[config.mk]
export PLATFORM = ihp-sg13g2
export DESIGN_NAME = ccip_mmio_rd_responder_flat
export DESIGN_NICKNAME = d
export VERILOG_FILES = /design/src/rtl/ccip_mmio_rsp_pkg.sv /design/src/rtl/ccip_mmio_rd_responder_if.sv /design/src/rtl/ccip_mmio_rd_fifo.sv /design/src/rtl/ccip_mmio_rd_responder.sv /design/src/flat_wrapper.sv
export SDC_FILE = /design/constraint.sdc
export NUM_CORES = 2
export LEC_CHECK = 0
export BUFFER_PORTS_ARGS = -buffer_cell sg13g2_buf_2
export CAP_MARGIN = 0
export CORE_MARGIN = 24
export CORE_UTILIZATION = 28
export CTS_CLUSTER_SIZE = 4
export DETAILED_ROUTE_END_ITERATION = 16
export GPL_TIMING_DRIVEN = 0
export SYNTH_ARGS = -nofsm -noshare
export SYNTH_HDL_FRONTEND = slang
export SYNTH_SLANG_ARGS = --single-unit
export TNS_END_PERCENT = 20
[constraint.sdc]
create_clock -name clk -period 3 [get_ports clk]
set_input_delay 0 -clock clk [delete_from_list [all_inputs] [get_ports clk]]
set_output_delay 0 -clock clk [all_outputs]
set_load 0.02 [all_outputs]
[src/rtl/ccip_mmio_rsp_pkg.sv]
// Shared types and constants for the CCI-P MMIO read responder.
// Entry widths follow the default t_ccip_tid / t_ccip_mmioAddr sizes.
package ccip_mmio_rsp_pkg;

  localparam int MMIO_TID_W  = 9;
  localparam int MMIO_ADDR_W = 16;

  localparam logic [1:0]  MMIO_LEN_4B   = 2'b00;
  localparam logic [63:0] MMIO_ERR_DATA = 64'hFFFF_FFFF_FFFF_FFFF;

  typedef struct packed {
    logic [MMIO_TID_W-1:0]  tid;
    logic [MMIO_ADDR_W-1:0] addr;
    logic [1:0]             len;
  } t_mmio_rd_entry;

  typedef enum logic [1:0] {
    IDLE,
    WAIT,
    RESP
  } t_mmio_rsp_state;

  // A 4B read returns the DWORD selected by the address LSB, zero-extended.
  function automatic logic [63:0] mmio_format(input logic [1:0]  len,
                                              input logic        addr_lsb,
                                              input logic [63:0] data);
    logic [63:0] result;
    result = data;
    if (len == MMIO_LEN_4B) begin
      result = {32'h0, (addr_lsb ? data[63:32] : data[31:0])};
    end
    return result;
  endfunction

endpackage

[src/rtl/ccip_mmio_rd_responder_if.sv]
// MMIO read path bundle: c0 Rx request, local CSR read port, c2 Tx response, sticky errors.
interface ccip_mmio_rd_responder_if #(
  parameter int TID_W  = 9,
  parameter int ADDR_W = 16
);

  logic              rx_mmio_rd_valid;
  logic [TID_W-1:0]  rx_mmio_tid;
  logic [ADDR_W-1:0] rx_mmio_addr;
  logic [1:0]        rx_mmio_len;

  logic              csr_rd_valid;
  logic [ADDR_W-2:0] csr_rd_addr;
  logic              csr_rsp_valid;
  logic [63:0]       csr_rsp_data;

  logic              tx_mmio_rsp_valid;
  logic [TID_W-1:0]  tx_mmio_rsp_tid;
  logic [63:0]       tx_mmio_rsp_data;

  logic              overflow_err;
  logic              timeout_err;

  // The responder side.
  modport slave (
    input  rx_mmio_rd_valid, rx_mmio_tid, rx_mmio_addr, rx_mmio_len,
    input  csr_rsp_valid, csr_rsp_data,
    output csr_rd_valid, csr_rd_addr,
    output tx_mmio_rsp_valid, tx_mmio_rsp_tid, tx_mmio_rsp_data,
    output overflow_err, timeout_err
  );

  // The host / CSR-file side.
  modport master (
    output rx_mmio_rd_valid, rx_mmio_tid, rx_mmio_addr, rx_mmio_len,
    output csr_rsp_valid, csr_rsp_data,
    input  csr_rd_valid, csr_rd_addr,
    input  tx_mmio_rsp_valid, tx_mmio_rsp_tid, tx_mmio_rsp_data,
    input  overflow_err, timeout_err
  );

endinterface

[src/rtl/ccip_mmio_rd_fifo.sv]
// In-order request queue: registered write, first-word-fall-through head.
// DEPTH must be a power of two; the extra pointer bit separates full from empty.
module ccip_mmio_rd_fifo
  import ccip_mmio_rsp_pkg::*;
#(
  parameter int DEPTH = 64
) (
  input  logic           clk,
  input  logic           reset,
  input  logic           push,
  input  t_mmio_rd_entry push_data,
  input  logic           pop,
  output t_mmio_rd_entry head,
  output logic           full,
  output logic           empty
);

  localparam int AW = $clog2(DEPTH);

  t_mmio_rd_entry mem [DEPTH];
  logic [AW:0]    wr_ptr_reg;
  logic [AW:0]    rd_ptr_reg;
  logic           do_push;
  logic           do_pop;

  assign empty = (wr_ptr_reg == rd_ptr_reg);
  assign full  = (wr_ptr_reg[AW] != rd_ptr_reg[AW]) &&
                 (wr_ptr_reg[AW-1:0] == rd_ptr_reg[AW-1:0]);

  // A pop frees the slot in the same cycle, so a push onto a full queue is kept.
  assign do_pop  = pop && !empty;
  assign do_push = push && (!full || do_pop);

  assign head = mem[rd_ptr_reg[AW-1:0]];

  always_ff @(posedge clk) begin
    if (do_push) begin
      mem[wr_ptr_reg[AW-1:0]] <= push_data;
    end
  end

  always_ff @(posedge clk or posedge reset) begin
    if (reset) begin
      wr_ptr_reg <= '0;
      rd_ptr_reg <= '0;
    end else begin
      if (do_push) wr_ptr_reg <= wr_ptr_reg + (AW+1)'(1);
      if (do_pop)  rd_ptr_reg <= rd_ptr_reg + (AW+1)'(1);
    end
  end

endmodule

[src/rtl/ccip_mmio_rd_responder.sv]
// AFU-side CCI-P MMIO read responder: queues host reads, serialises them onto the
// local CSR read port and returns c2 responses in arrival order with the echoed tid.
module ccip_mmio_rd_responder
  import ccip_mmio_rsp_pkg::*;
#(
  parameter int DEPTH          = 64,
  parameter int TID_W          = MMIO_TID_W,
  parameter int ADDR_W         = MMIO_ADDR_W,
  parameter int TIMEOUT_CYCLES = 512
) (
  input  logic                      clk,
  input  logic                      reset,
  ccip_mmio_rd_responder_if.slave   bus
);

  localparam int TW = $clog2(TIMEOUT_CYCLES);

  t_mmio_rd_entry  push_entry;
  t_mmio_rd_entry  head;
  logic            fifo_full;
  logic            fifo_empty;
  logic            pop;

  t_mmio_rsp_state   state_reg;
  logic [TW-1:0]     timer_reg;
  logic [TID_W-1:0]  cur_tid_reg;
  logic              cur_addr_lsb_reg;
  logic [1:0]        cur_len_reg;
  logic              csr_rd_valid_reg;
  logic [ADDR_W-2:0] csr_rd_addr_reg;
  logic              tx_valid_reg;
  logic [TID_W-1:0]  tx_tid_reg;
  logic [63:0]       tx_data_reg;
  logic              overflow_reg;
  logic              timeout_reg;

  assign push_entry = '{tid: bus.rx_mmio_tid, addr: bus.rx_mmio_addr, len: bus.rx_mmio_len};
  assign pop        = (state_reg == IDLE) && !fifo_empty;

  ccip_mmio_rd_fifo #(
    .DEPTH (DEPTH)
  ) u_fifo (
    .clk       (clk),
    .reset     (reset),
    .push      (bus.rx_mmio_rd_valid),
    .push_data (push_entry),
    .pop       (pop),
    .head      (head),
    .full      (fifo_full),
    .empty     (fifo_empty)
  );

  always_ff @(posedge clk or posedge reset) begin
    if (reset) begin
      state_reg        <= IDLE;
      timer_reg        <= '0;
      cur_tid_reg      <= '0;
      cur_addr_lsb_reg <= 1'b0;
      cur_len_reg      <= '0;
      csr_rd_valid_reg <= 1'b0;
      csr_rd_addr_reg  <= '0;
      tx_valid_reg     <= 1'b0;
      tx_tid_reg       <= '0;
      tx_data_reg      <= '0;
      overflow_reg     <= 1'b0;
      timeout_reg      <= 1'b0;
    end else begin
      csr_rd_valid_reg <= 1'b0;
      tx_valid_reg     <= 1'b0;

      // The host has no backpressure, so a request into a full, non-draining queue is lost.
      if (bus.rx_mmio_rd_valid && fifo_full && !pop) begin
        overflow_reg <= 1'b1;
      end

      case (state_reg)
        IDLE: begin
          if (!fifo_empty) begin
            cur_tid_reg      <= head.tid;
            cur_addr_lsb_reg <= head.addr[0];
            cur_len_reg      <= head.len;
            csr_rd_valid_reg <= 1'b1;
            csr_rd_addr_reg  <= head.addr[ADDR_W-1:1];
            timer_reg        <= '0;
            state_reg        <= WAIT;
          end
        end
        WAIT: begin
          // Real data beats the timeout when both land in the same cycle.
          if (bus.csr_rsp_valid) begin
            tx_valid_reg <= 1'b1;
            tx_tid_reg   <= cur_tid_reg;
            tx_data_reg  <= mmio_format(cur_len_reg, cur_addr_lsb_reg, bus.csr_rsp_data);
            timer_reg    <= '0;
            state_reg    <= RESP;
          end else if (timer_reg == TW'(TIMEOUT_CYCLES - 1)) begin
            tx_valid_reg <= 1'b1;
            tx_tid_reg   <= cur_tid_reg;
            tx_data_reg  <= MMIO_ERR_DATA;
            timeout_reg  <= 1'b1;
            timer_reg    <= '0;
            state_reg    <= RESP;
          end else begin
            timer_reg <= timer_reg + TW'(1);
          end
        end
        RESP: begin
          state_reg <= IDLE;
        end
        default: begin
          state_reg <= IDLE;
        end
      endcase
    end
  end

  assign bus.csr_rd_valid      = csr_rd_valid_reg;
  assign bus.csr_rd_addr       = csr_rd_addr_reg;
  assign bus.tx_mmio_rsp_valid = tx_valid_reg;
  assign bus.tx_mmio_rsp_tid   = tx_tid_reg;
  assign bus.tx_mmio_rsp_data  = tx_data_reg;
  assign bus.overflow_err      = overflow_reg;
  assign bus.timeout_err       = timeout_reg;

endmodule

[src/flat_wrapper.sv]
// flat-port wrapper written by rule: the top's interface ports become plain ports
module ccip_mmio_rd_responder_flat import ccip_mmio_rsp_pkg::*;
#(
  parameter int DEPTH          = 64,
  parameter int TID_W          = MMIO_TID_W,
  parameter int ADDR_W         = MMIO_ADDR_W,
  parameter int TIMEOUT_CYCLES = 512
)
  (clk, reset, bus_rx_mmio_rd_valid, bus_rx_mmio_tid, bus_rx_mmio_addr, bus_rx_mmio_len, bus_csr_rsp_valid, bus_csr_rsp_data, bus_csr_rd_valid, bus_csr_rd_addr, bus_tx_mmio_rsp_valid, bus_tx_mmio_rsp_tid, bus_tx_mmio_rsp_data, bus_overflow_err, bus_timeout_err);
  ccip_mmio_rd_responder_if #(.TID_W(TID_W), .ADDR_W(ADDR_W)) bus_i ();
  input  logic clk;
  input  logic reset;
  input wire logic [$bits(bus_i.rx_mmio_rd_valid)-1:0] bus_rx_mmio_rd_valid;
  input wire logic [$bits(bus_i.rx_mmio_tid)-1:0] bus_rx_mmio_tid;
  input wire logic [$bits(bus_i.rx_mmio_addr)-1:0] bus_rx_mmio_addr;
  input wire logic [$bits(bus_i.rx_mmio_len)-1:0] bus_rx_mmio_len;
  input wire logic [$bits(bus_i.csr_rsp_valid)-1:0] bus_csr_rsp_valid;
  input wire logic [$bits(bus_i.csr_rsp_data)-1:0] bus_csr_rsp_data;
  output wire logic [$bits(bus_i.csr_rd_valid)-1:0] bus_csr_rd_valid;
  output wire logic [$bits(bus_i.csr_rd_addr)-1:0] bus_csr_rd_addr;
  output wire logic [$bits(bus_i.tx_mmio_rsp_valid)-1:0] bus_tx_mmio_rsp_valid;
  output wire logic [$bits(bus_i.tx_mmio_rsp_tid)-1:0] bus_tx_mmio_rsp_tid;
  output wire logic [$bits(bus_i.tx_mmio_rsp_data)-1:0] bus_tx_mmio_rsp_data;
  output wire logic [$bits(bus_i.overflow_err)-1:0] bus_overflow_err;
  output wire logic [$bits(bus_i.timeout_err)-1:0] bus_timeout_err;
  assign bus_i.rx_mmio_rd_valid = bus_rx_mmio_rd_valid;
  assign bus_i.rx_mmio_tid = bus_rx_mmio_tid;
  assign bus_i.rx_mmio_addr = bus_rx_mmio_addr;
  assign bus_i.rx_mmio_len = bus_rx_mmio_len;
  assign bus_i.csr_rsp_valid = bus_csr_rsp_valid;
  assign bus_i.csr_rsp_data = bus_csr_rsp_data;
  assign bus_csr_rd_valid = bus_i.csr_rd_valid;
  assign bus_csr_rd_addr = bus_i.csr_rd_addr;
  assign bus_tx_mmio_rsp_valid = bus_i.tx_mmio_rsp_valid;
  assign bus_tx_mmio_rsp_tid = bus_i.tx_mmio_rsp_tid;
  assign bus_tx_mmio_rsp_data = bus_i.tx_mmio_rsp_data;
  assign bus_overflow_err = bus_i.overflow_err;
  assign bus_timeout_err = bus_i.timeout_err;
  ccip_mmio_rd_responder #(.DEPTH(DEPTH), .TID_W(TID_W), .ADDR_W(ADDR_W), .TIMEOUT_CYCLES(TIMEOUT_CYCLES)) u_core (.clk(clk), .reset(reset), .bus(bus_i));
endmodule
[ihp-sg13g2_excerpts/config.mk]
# Some lines of ihp-sg13g2/config.mk
# A value set with ?= is a default, which the design's own settings replace.
export DONT_USE_CELLS += \
sg13g2_lgcp_1 \
sg13g2_sighold \
sg13g2_slgcp_1 \
sg13g2_dfrbp_2
export IO_PLACER_V ?= Metal2
export IO_PLACER_H ?= Metal3
export CORE_MARGIN ?= 17.5
export PLACE_DENSITY ?= 0.65
export MIN_ROUTING_LAYER    ?= Metal2
export MAX_ROUTING_LAYER    ?= Metal5
[ihp-sg13g2_excerpts/tech.lef]
# Some lines of ihp-sg13g2/lef/sg13g2_tech.lef
LAYER Metal1
  TYPE ROUTING ;
  DIRECTION HORIZONTAL ;
  PITCH 0.42 ;
  WIDTH 0.16 ;
END Metal1
LAYER Metal2
  TYPE ROUTING ;
  DIRECTION VERTICAL ;
  PITCH 0.48 ;
  WIDTH 0.20 ;
END Metal2
LAYER Metal3
  TYPE ROUTING ;
  DIRECTION HORIZONTAL ;
  PITCH 0.42 ;
  WIDTH 0.20 ;
END Metal3
LAYER Metal4
  TYPE ROUTING ;
  DIRECTION VERTICAL ;
  PITCH 0.48 ;
  WIDTH 0.20 ;
END Metal4
LAYER Metal5
  TYPE ROUTING ;
  DIRECTION HORIZONTAL ;
  PITCH 0.42 ;
  WIDTH 0.20 ;
END Metal5
# Some lines of ihp-sg13g2/lef/sg13g2_stdcell.lef
SITE CoreSite
  CLASS CORE ;
  SIZE 0.48 BY 3.78 ;
END CoreSite
[ihp-sg13g2_excerpts/setRC.tcl]
# Some lines of ihp-sg13g2/setRC.tcl
# kohm/um and pF/um, for estimates until the routed wires are extracted.
set_layer_rc -layer Metal2 -resistance 2.53519E-03 -capacitance 1.69121E-04
set_layer_rc -layer Metal3 -resistance 1.54329E-03 -capacitance 1.82832E-04
set_layer_rc -layer Metal4 -resistance 6.31424E-04 -capacitance 1.66454E-04
set_layer_rc -layer Metal5 -resistance 6.84051E-04 -capacitance 8.57431E-05
set_wire_rc -signal -resistance 2.07259E-03 -capacitance 1.73072E-04
set_wire_rc -clock -resistance 2.48603E-03 -capacitance 1.44812E-04
[ihp-sg13g2_excerpts/cells.lib]
/* Excerpt of the cell library that the flow read, with its values unchanged. Cells: for some kinds
   of gate, the type with the most instances after synthesis. Some cells of the worst setup path
   after layout are included. Some of that path's arcs have their delay table, in full. Where
   several tables fit an arc's edges, the slowest sets its delay; tables that set no delay on this
   path are left out. Other cells, attributes and tables are omitted. */
/* ihp-sg13g2/lib/sg13g2_stdcell_typ_1p20V_25C.lib */
library (sg13g2_stdcell_typ_1p20V_25C) {
  delay_model : table_lookup;
  capacitive_load_unit (1,pf);
  leakage_power_unit : "1pW";
  time_unit : "1ns";
  voltage_unit : "1V";
  nom_temperature : 25;
  nom_voltage : 1.2;
  operating_conditions (sg13g2_stdcell_typ_1p20V_25C) {
    process : 1;
    temperature : 25;
    voltage : 1.2;
  }
  lu_table_template (TIMING_DELAY_7x7ds1) {
    variable_1 : input_net_transition;
    variable_2 : total_output_net_capacitance;
  }
  cell (sg13g2_buf_1) {
    area : 7.2576;
    cell_leakage_power : 110.317;
    pin (X) {
      direction : "output";
      function : "A";
    }
    pin (A) {
      direction : "input";
      capacitance : 0.00226339;
    }
  }
  cell (sg13g2_dfrbpq_1) {
    area : 48.9888;
    cell_leakage_power : 510.516;
    pin (Q) {
      direction : "output";
      function : "IQ";
    }
    pin (CLK) {
      direction : "input";
      capacitance : 0.00276968;
    }
    pin (D) {
      direction : "input";
      capacitance : 0.00141962;
    }
    pin (RESET_B) {
      direction : "input";
      capacitance : 0.00508666;
    }
    ff (IQ,IQN) {
      clear : "RESET_B'";
      clocked_on : "CLK";
      next_state : "D";
    }
  }
  cell (sg13g2_mux2_1) {
    area : 18.144;
    cell_leakage_power : 246.339;
    pin (X) {
      direction : "output";
      function : "(!S*A0)+(S*A1)";
    }
    pin (A0) {
      direction : "input";
      capacitance : 0.00278055;
    }
    pin (A1) {
      direction : "input";
      capacitance : 0.00288461;
    }
    pin (S) {
      direction : "input";
      capacitance : 0.00505031;
    }
  }
  cell (sg13g2_nor2_2) {
    area : 10.8864;
    pin (Y) {
      direction : "output";
      function : "!(A+B)";
      timing () {
        related_pin : "B";
        timing_sense : negative_unate;
        timing_type : combinational;
        cell_fall (TIMING_DELAY_7x7ds1) {
          index_1 ("0.0186, 0.0966, 0.174, 0.3294, 0.6408, 1.263, 2.5074");
          index_2 ("0.001, 0.0234, 0.039, 0.0648, 0.108, 0.18, 0.3");
          values ( \
            "0.0197571, 0.0476104, 0.0650549, 0.0937577, 0.141823, 0.221673, 0.354802", \
            "0.0386333, 0.0870498, 0.10944, 0.141944, 0.191559, 0.271936, 0.405015", \
            "0.0485818, 0.112864, 0.141504, 0.180362, 0.23623, 0.320312, 0.454285", \
            "0.060578, 0.150354, 0.188545, 0.239802, 0.308881, 0.40617, 0.549165", \
            "0.0757694, 0.202549, 0.257308, 0.327136, 0.420615, 0.5438, 0.714947", \
            "0.0931214, 0.270547, 0.349765, 0.451501, 0.580804, 0.751288, 0.973879", \
            "0.108972, 0.352664, 0.46555, 0.612956, 0.803258, 1.04346, 1.35258" \
          );
        }
      }
    }
    pin (A) {
      direction : "input";
      capacitance : 0.00580332;
    }
    pin (B) {
      direction : "input";
      capacitance : 0.00560432;
    }
  }
  cell (sg13g2_o21ai_1) {
    area : 9.072;
    pin (Y) {
      direction : "output";
      function : "!((A1+A2)*B1)";
      timing () {
        related_pin : "B1";
        timing_sense : negative_unate;
        timing_type : combinational;
        when : "(!A1 * A2)";
        cell_fall (TIMING_DELAY_7x7ds1) {
          index_1 ("0.0186, 0.0966, 0.174, 0.3294, 0.6408, 1.263, 2.5074");
          index_2 ("0.001, 0.0234, 0.039, 0.0648, 0.108, 0.18, 0.3");
          values ( \
            "0.0305325, 0.125421, 0.189685, 0.295857, 0.473533, 0.769475, 1.2627", \
            "0.0513187, 0.164905, 0.230136, 0.336448, 0.514298, 0.81075, 1.30396", \
            "0.0623565, 0.198658, 0.268314, 0.376429, 0.554242, 0.850408, 1.34397", \
            "0.0764785, 0.250706, 0.332275, 0.450627, 0.633447, 0.929889, 1.42266", \
            "0.0946925, 0.325776, 0.429484, 0.57201, 0.778373, 1.08925, 1.58432", \
            "0.116567, 0.429012, 0.565673, 0.750947, 1.00547, 1.36629, 1.89842", \
            "0.139551, 0.558188, 0.747135, 0.995308, 1.33004, 1.78661, 2.42144" \
          );
        }
      }
    }
    pin (A1) {
      direction : "input";
      capacitance : 0.00337155;
    }
    pin (A2) {
      direction : "input";
      capacitance : 0.0033406;
    }
    pin (B1) {
      direction : "input";
      capacitance : 0.00320963;
    }
  }
}
Yosys cells after proc, flatten, opt, wreduce, memory -nomap -nowiden --
Memory sizes are Yosys's and may differ from the RTL's. A register that Yosys moved wholly into a read port is not among the register bits. Index checks and enable logic that the tools add are counted.
Word-level totals: flip-flop bits (word level) 102, bits in writable memories 1728, input bits 95, output and inout bits 92, word-level logic and storage cells 63, memories 1
Memory list:
- u_core.u_fifo.mem | depth 64, bits a word 27, read ports 1, clocked after Yosys merged registers in 1, write ports 1, RTL line ccip_mmio_rd_fifo.sv:20 | t_mmio_rd_entry mem [DEPTH];
Operators by class: add/subtract/negate cells 3, equality and inequality tests 7, multiplexer cells 21, bitwise logic cells 2, reductions and logical operators 19
Operator list (number):
- 64-bit 2-to-1 mux | 3
- 9-bit 2-to-1 mux | 5
- 32-bit 2-to-1 mux | 1
- 9-bit case mux with 2 select lines | 1
- 7-bit by 1-bit adder with 7-bit output (second input constant) | 2
- 9-bit by 1-bit adder with 9-bit output (second input constant) | 1
- 9-bit equality test (second input constant) | 1
- 2-bit AND reduction | 4
- 7-bit equality test | 1
- 1-bit 2-to-1 mux | 7
- 6-bit equality test | 1
- 1-bit logical AND | 6
- 2-bit 2-to-1 mux | 3
- 2-bit zero test | 2
- 2-bit case mux with 2 select lines | 1
- 2-bit nonzero test | 2
- 1-bit zero test | 3
- 3-bit by 2-bit inequality test with 1-bit output (second input constant) | 1
- 3-bit AND reduction | 1
- 2-bit by 1-bit equality test with 1-bit output (second input constant) | 1
- 2-bit inequality test (second input constant) | 1
- 1-bit inverter | 2
- 1-bit logical OR | 1
- 1-bit inequality test | 1

Logic depth before layout (Yosys ltp) --
depth in word-level cells 8, mapped depth 12, gate-level depth less buffers 7

Cells and area by module --
Synthesis repeated with hierarchy kept, for this count alone.
Unflattened totals: cells, all modules 5602, area, all modules 159663.2 µm²
By module, submodules not included:
- ccip_mmio_rd_fifo | times used 1, cells an instance 5117, area each 150157.0 µm², seq. area each 85338.5 µm²
- ccip_mmio_rd_responder | times used 1, cells an instance 485, area each 9506.2 µm², seq. area each 5633.7 µm²

Worst setup path after synthesis --
OpenSTA, ideal clock, no wires.
path type register -> register, from reg u_core.u_fifo.wr_ptr_reg[1], to mem u_core.u_fifo.mem[12][10] (netlist bit), setup time 122 ps, arrival 1505 ps, data required time 2878 ps, setup slack 1373 ps, cell stages (with the launch flop) 12, path buffers 5, period minus slack after synthesis 1627 ps, cell sequence dfrbpq_1 -> buf_8 -> xnor2_1 -> and4_1 -> buf_4 -> a21o_1 -> buf_8 -> nor4_2 -> and2_2 -> buf_16 -> buf_16 -> mux2_1
Between the ends: word-level cells in the longest chain between the ends 8, elaborated cells between the ends (all ways) 11, classes of those cells 2 x eq/ne; 2 x mux; 7 x reduce/logical
RTL lines:
- start, declared | RTL line ccip_mmio_rd_fifo.sv:21 | logic [AW:0] wr_ptr_reg;
- start signal, assigned | RTL line ccip_mmio_rd_fifo.sv:47 | if (do_push) wr_ptr_reg <= wr_ptr_reg + (AW+1)'(1);
- 7-bit equality test | RTL line ccip_mmio_rd_fifo.sv:26 | assign empty = (wr_ptr_reg == rd_ptr_reg);
- 1-bit zero test | RTL line ccip_mmio_rd_fifo.sv:31, ccip_mmio_rd_responder.sv:38
- 1-bit logical AND | RTL line ccip_mmio_rd_responder.sv:38 | assign pop = (state_reg == IDLE) && !fifo_empty;
- 1-bit logical AND | RTL line ccip_mmio_rd_fifo.sv:31 | assign do_pop = pop && !empty;
- 1-bit logical OR | RTL line ccip_mmio_rd_fifo.sv:32 | assign do_push = push && (!full || do_pop);
- 1-bit logical AND | RTL line ccip_mmio_rd_fifo.sv:32
- 1-bit 2-to-1 mux | RTL line ccip_mmio_rd_fifo.sv:37 | if (do_push) begin
- 1-bit 2-to-1 mux (implied by the code) | RTL line ccip_mmio_rd_fifo.sv:38 | mem[wr_ptr_reg[AW-1:0]] <= push_data;
- end, declared | RTL line ccip_mmio_rd_fifo.sv:20
Parallel ways exist; a longest one is shown, timed or not.

Final worst setup path --
from reg u_core.u_fifo.rd_ptr_reg[4], to reg u_core.csr_rd_addr_reg[4], in the netlist u_core.bus.csr_rd_addr[4]
Between the ends: word-level cells in the longest chain between the ends 3
RTL lines:
- start, declared | RTL line ccip_mmio_rd_fifo.sv:22 | logic [AW:0] rd_ptr_reg;
- start signal, assigned | RTL line ccip_mmio_rd_fifo.sv:48 | if (do_pop) rd_ptr_reg <= rd_ptr_reg + (AW+1)'(1);
- 7-bit equality test | RTL line ccip_mmio_rd_fifo.sv:26
- 1-bit inverter (no line)
- 2-bit AND reduction (no line)
- end signal, assigned | RTL line ccip_mmio_rd_responder.sv:83 | csr_rd_addr_reg <= head.addr[ADDR_W-1:1];
- end, declared | RTL line ccip_mmio_rd_responder.sv:30 | logic [ADDR_W-2:0] csr_rd_addr_reg;
Parallel ways exist; a longest one is shown, timed or not. A chain may end at the register's enable or synchronous reset.

Cells and area after synthesis, for the excerpt's cell types --
Cells by type:
- dfrbpq_1 | number 1857, total area 90972.2 µm²
- mux2_1 | number 1767, total area 32060.4 µm²
- buf_1 | number 304, total area 2206.3 µm²
- o21ai_1 | number 141, total area 1279.2 µm²
- other types (32) | number 1564, total area 28791.4 µm²
- all cells | number 5633, total area 155309.5 µm²

Worst setup path after layout, arc by arc --
Extracted parasitics: loads include the wires, and delays are computed at the effective capacitance, not at the whole load.
Start of the path: path type register -> register, clock arrival at the launching flip-flop 0.4720 ns
Arc by arc:
- dfrbpq_1 | arc CLK to Q, edge in and out rise to fall, wire delay to the input 0.0000 ns, input transition 0.0230 ns, load 0.0068 pF, arc delay 0.1707 ns, arrival at the output 0.6427 ns
- buf_4 | arc A to X, edge in and out fall to fall, wire delay to the input 0.0001 ns, input transition 0.0302 ns, load 0.0330 pF, arc delay 0.0898 ns, arrival at the output 0.7326 ns
- buf_2 | arc A to X, edge in and out fall to fall, wire delay to the input 0.0010 ns, input transition 0.0388 ns, load 0.0447 pF, arc delay 0.1285 ns, arrival at the output 0.8621 ns
- buf_1 | arc A to X, edge in and out fall to fall, wire delay to the input 0.0002 ns, input transition 0.0812 ns, load 0.0672 pF, arc delay 0.2315 ns, arrival at the output 1.0938 ns
- inv_1 | arc A to Y, edge in and out fall to rise, wire delay to the input 0.0037 ns, input transition 0.2117 ns, load 0.0025 pF, arc delay 0.0605 ns, arrival at the output 1.1580 ns
- buf_1 | arc A to X, edge in and out rise to rise, wire delay to the input 0.0000 ns, input transition 0.0505 ns, load 0.0807 pF, arc delay 0.2873 ns, arrival at the output 1.4453 ns
- buf_1 | arc A to X, edge in and out rise to rise, wire delay to the input 0.0009 ns, input transition 0.3316 ns, load 0.1758 pF, arc delay 0.6212 ns, arrival at the output 2.0673 ns
- buf_1 | arc A to X, edge in and out rise to rise, wire delay to the input 0.0027 ns, input transition 0.7142 ns, load 0.0432 pF, arc delay 0.3101 ns, arrival at the output 2.3801 ns
- buf_1 | arc A to X, edge in and out rise to rise, wire delay to the input 0.0007 ns, input transition 0.1839 ns, load 0.1031 pF, arc delay 0.3916 ns, arrival at the output 2.7724 ns
- nor2_2 | arc B to Y, edge in and out rise to fall, wire delay to the input 0.0073 ns, input transition 0.4222 ns, load 0.0706 pF, arc delay 0.2740 ns, arrival at the output 3.0537 ns
- a22oi_1 | arc B2 to Y, edge in and out fall to rise, wire delay to the input 0.0002 ns, input transition 0.1969 ns, load 0.0052 pF, arc delay 0.1280 ns, arrival at the output 3.1819 ns
- o21ai_1 | arc B1 to Y, edge in and out rise to fall, wire delay to the input 0.0000 ns, input transition 0.1011 ns, load 0.0426 pF, arc delay 0.2460 ns, arrival at the output 3.4279 ns
- mux2_1 | arc A1 to X, edge in and out fall to fall, wire delay to the input 0.0024 ns, input transition 0.2575 ns, load 0.0021 pF, arc delay 0.1758 ns, arrival at the output 3.6060 ns
At the end point: arrival 3.6061 ns, data required time 3.3993 ns, setup slack -0.2068 ns

==> run_results.csv <==
group,metric,value,unit
critical_path,worstRegToRegCells,12,
layout,layout-drive-gt1-share,15.28,%
place,dp.cells,8112,
layout,fin_cells,8962,
critical_path,reg2reg_slack,-0.21,ns
timing,fin_crit,3.207,ns
critical_path,crit_path_frequent_cell,"buf_1",
timing,finalClockSkew,0.05687,ns
timing,grt_setup_unrepaired,"yes",
clocking,cts_root_buf,"buf_16",
layout,regArea,0.09097,mm^2
clocking,cts.sinks,1857,
timing,final-setup-viol-count,112,
synthesis,seq_area_frac_synth,58.57,%
critical_path,crit_chain,"buf_4, buf_2, buf_1, inv_1, buf_1, buf_1, buf_1, buf_1, nor2_2, a22oi_1, o21ai_1, mux2_1",
layout,syn2layout_area_growth,33.41,%
synthesis,synth_compound_area_share,2.510,%
floorplanning,dieWidth,792.8,um
critical_path,crit_fanout,8,
synthesis,synth_cell_types,36,
global_routing,antenna_found_initial,33,
power,worst_ir_drop_vdd,11.30,mV
route,vias_per_cell,7.078,
floorplanning,start_util,28.16,%
timing,drv_fanout,2,
hold_path,hold_end,"u_core.bus.tx_mmio_rsp_tid[6]",
synthesis,synth_warnings,1,
clocking,cts_tree,"built",
route,wire_per_inst,62.78,um
power,cellPowerDensity,607.1,mW/mm^2
place,pre_cts_ws,-1.843,ns
synthesis,synthCells,5633,
status,violations,"max-fanout violations, negative setup slack",
synthesis,netlist_area,0.1553,mm^2
global_routing,grt_pass1_wl,721100,um
layout,final_cell_mix,"dfrbpq_1, mux2_1, tiehi",
synthesis,syn_area_per_cell,27.57,um^2
place,port_buffers,158,
synthesis,synth_ff_type,"dfrbpq_1",
timing,worst_slew_pin_slew,0.9698,ns
synthesis,synth_comb_area_leader,"multiplexers",
route,vias,63440,
global_routing,track_usage,11.10,%
floorplanning,die_h,792.8,um
critical_path,cp-start-kind,"register",
critical_path,reg2reg_to,"u_core.bus.csr_rd_addr[4]",
floorplanning,dieArea,0.6285,mm^2
timing,slew_viol_final,0,
hold_path,min_path_type,"in -> reg",
route,antenna_left,0,
critical_path,cp-end-kind,"register",
hold_path,hold_depth,5,
timing,relSlewSlack,61.32,%
clocking,clk_pin_slew_worst_paths,0.02,ns
power,power_leakage,23450,nW
route,drt-total-wl,562600,um
timing,period_share,106.9,%
synthesis,ys_ff_latch,1857,
layout,largest_reg_flops,1728,
synthesis,synthXorXnorAreaFrac,0.2056,%
layout,final_common_cell,"dfrbpq_1",
route,first_pass_iters,5,
place,gp_congestion,0.4988,
layout,multi_input_area,0.05729,mm^2
global_routing,grt_pass1_vias,61570,
layout,utilization,37.57,%
place,hpwlAfterDp,435500,um
timing,timing.fmax,0.3118,GHz
layout,nets,8995,
clocking,numCtsBuffers,610,
synthesis,synthSimpleGateAreaFrac,2.587,%
floorplanning,tap_cells,0,
timing,hold_violations,0,
critical_path,critPathSlowestCell,"buf_1",
clocking,htreeDepth,7,
global_routing,grt_max_degree,17,
floorplanning,rows,196,
status,outcome,"finished with violations",
route,drc,0,
critical_path,slowest_delay,0.62,ns
critical_path,worstPathArrival,3.61,ns
route,drt_iter0_markers,6785,
critical_path,critical_path_class,"reg -> reg",
global_routing,grt-ovfl-total,0,
timing,setup_ws,-0.2068,ns
critical_path,worstPathRequired,3.40,ns
flow_run,maxCapViolations,0,
layout,num-fill-cells,32000,
timing,fin_hold_ws,0.1066,ns
floorplanning,core,0.5516,mm^2
hold_path,hp-start,"bus_csr_rsp_valid",
clocking,cts_max_path_buffers,4,
synthesis,synth.area.mux_share,31.51,%
clocking,clock_latency,0.52,ns
critical_path,r2r-start,"u_core.u_fifo.rd_ptr_reg[4]",
floorplanning,ios,187,
## cells in the mapped netlist, drive strengths merged, types with 11 or more instances
cell | count | area [um^2]
nor3 | 28 | 261.3
nand2 | 132 | 976.1
nand3 | 23 | 208.7
nor2b | 18 | 163.3
inv | 71 | 386.5
mux2 | 1767 | 32060
dfrbpq | 1857 | 90970
a221oi | 11 | 159.7
o21ai | 141 | 1279
xnor2 | 20 | 290.3
mux4 | 443 | 16880
and2 | 26 | 237.7
or2 | 26 | 235.9
buf | 627 | 6770
a21o | 17 | 215.9
a21oi | 32 | 290.3
a22oi | 180 | 1953
nor4 | 26 | 304.8
nand2b | 95 | 861.8
nor2 | 69 | 500.8
## how the worst max path moves through the flow
stage                                      from                       endpoint
floorplan                                 reset      u_core.bus.csr_rd_addr[0]
global placement                          reset  u_core.bus.tx_mmio_rsp_tid[8]
detailed placement  u_core.u_fifo.rd_ptr_reg[0]      u_core.bus.csr_rd_addr[5]
CTS                 u_core.u_fifo.rd_ptr_reg[3]    u_core.u_fifo.rd_ptr_reg[6]
global route        u_core.u_fifo.rd_ptr_reg[3]      u_core.bus.csr_rd_addr[1]
finish              u_core.u_fifo.rd_ptr_reg[4]      u_core.bus.csr_rd_addr[4]
## metal layers
metal   part of all wire, %  wire [um]  track usage [%]  up-vias
Metal1                    -          -                -    27640
Metal2                   44     246900            24.17    31580
Metal3                   45     250500            18.06     3946
Metal4                   10      56110            2.237      264
Metal5                  1.6       9068           0.5738        -
## cell families (layout without fill, tap and decap cells)
family,count (synthesis),in the layout
muxes,2210,2210
DFF,1857,1857
buffers and inverters,698,2285
and+or+nand+nor,464,464
AOI/OAI and AO/OA,381,381
xor gates and xnor gates,22,22
other,1,1743
## per-stage QoR
step	instance area, um^2	power, mW	TNS, ns
final	207200	125.8	-3.836
after global routing	207100	127.9	-0.01591
after CTS	206700	124.4	0
after detailed placement	173600	81.26	-133.17
after global placement	169300	78.40	-163.56
after floorplan	167900	67.76	0
## cell type report
cell class	count	share of cell area (%)
Multi-Input combinational cell	3077	27.65
Tie cell	1728	6.052
Timing Repair Buffer	928	4.481
Clock inverter	2	0.006129
Clock buffer	657	14.38
Antenna cell	15	0.03940
Buffer	627	3.300
Inverter	71	0.1865
Sequential cell	1857	43.90
## critical path: cells and delay by family (launching register included)
| kind | cells | cell delay, ns |
|---|---|---|
| DFF | 1 | 0.17 |
| AOI/OAI and AO/OA | 2 | 0.38 |
| muxes | 1 | 0.18 |
| buffers and inverters | 8 | 2.12 |
| and+or+nand+nor | 1 | 0.27 |
## report_power, final
part	total (mW)	switching, mW	internal, mW
Sequential	50.9	3.72	47.2
Combinational	31.6	16.6	15.1
Clock	43.2	11.5	31.7
Total	126	31.8	94.0
## what timing repair did
action	in CTS	in global routing
endpoints found under the hold margin	314	21
gates cloned	0	0
pin swaps	5	2
gates resized for setup	198	84
hold buffers	160	11
setup endpoints to repair	520	369
setup buffers	3	2
Note: power is estimated with default switching activity, not from simulation.
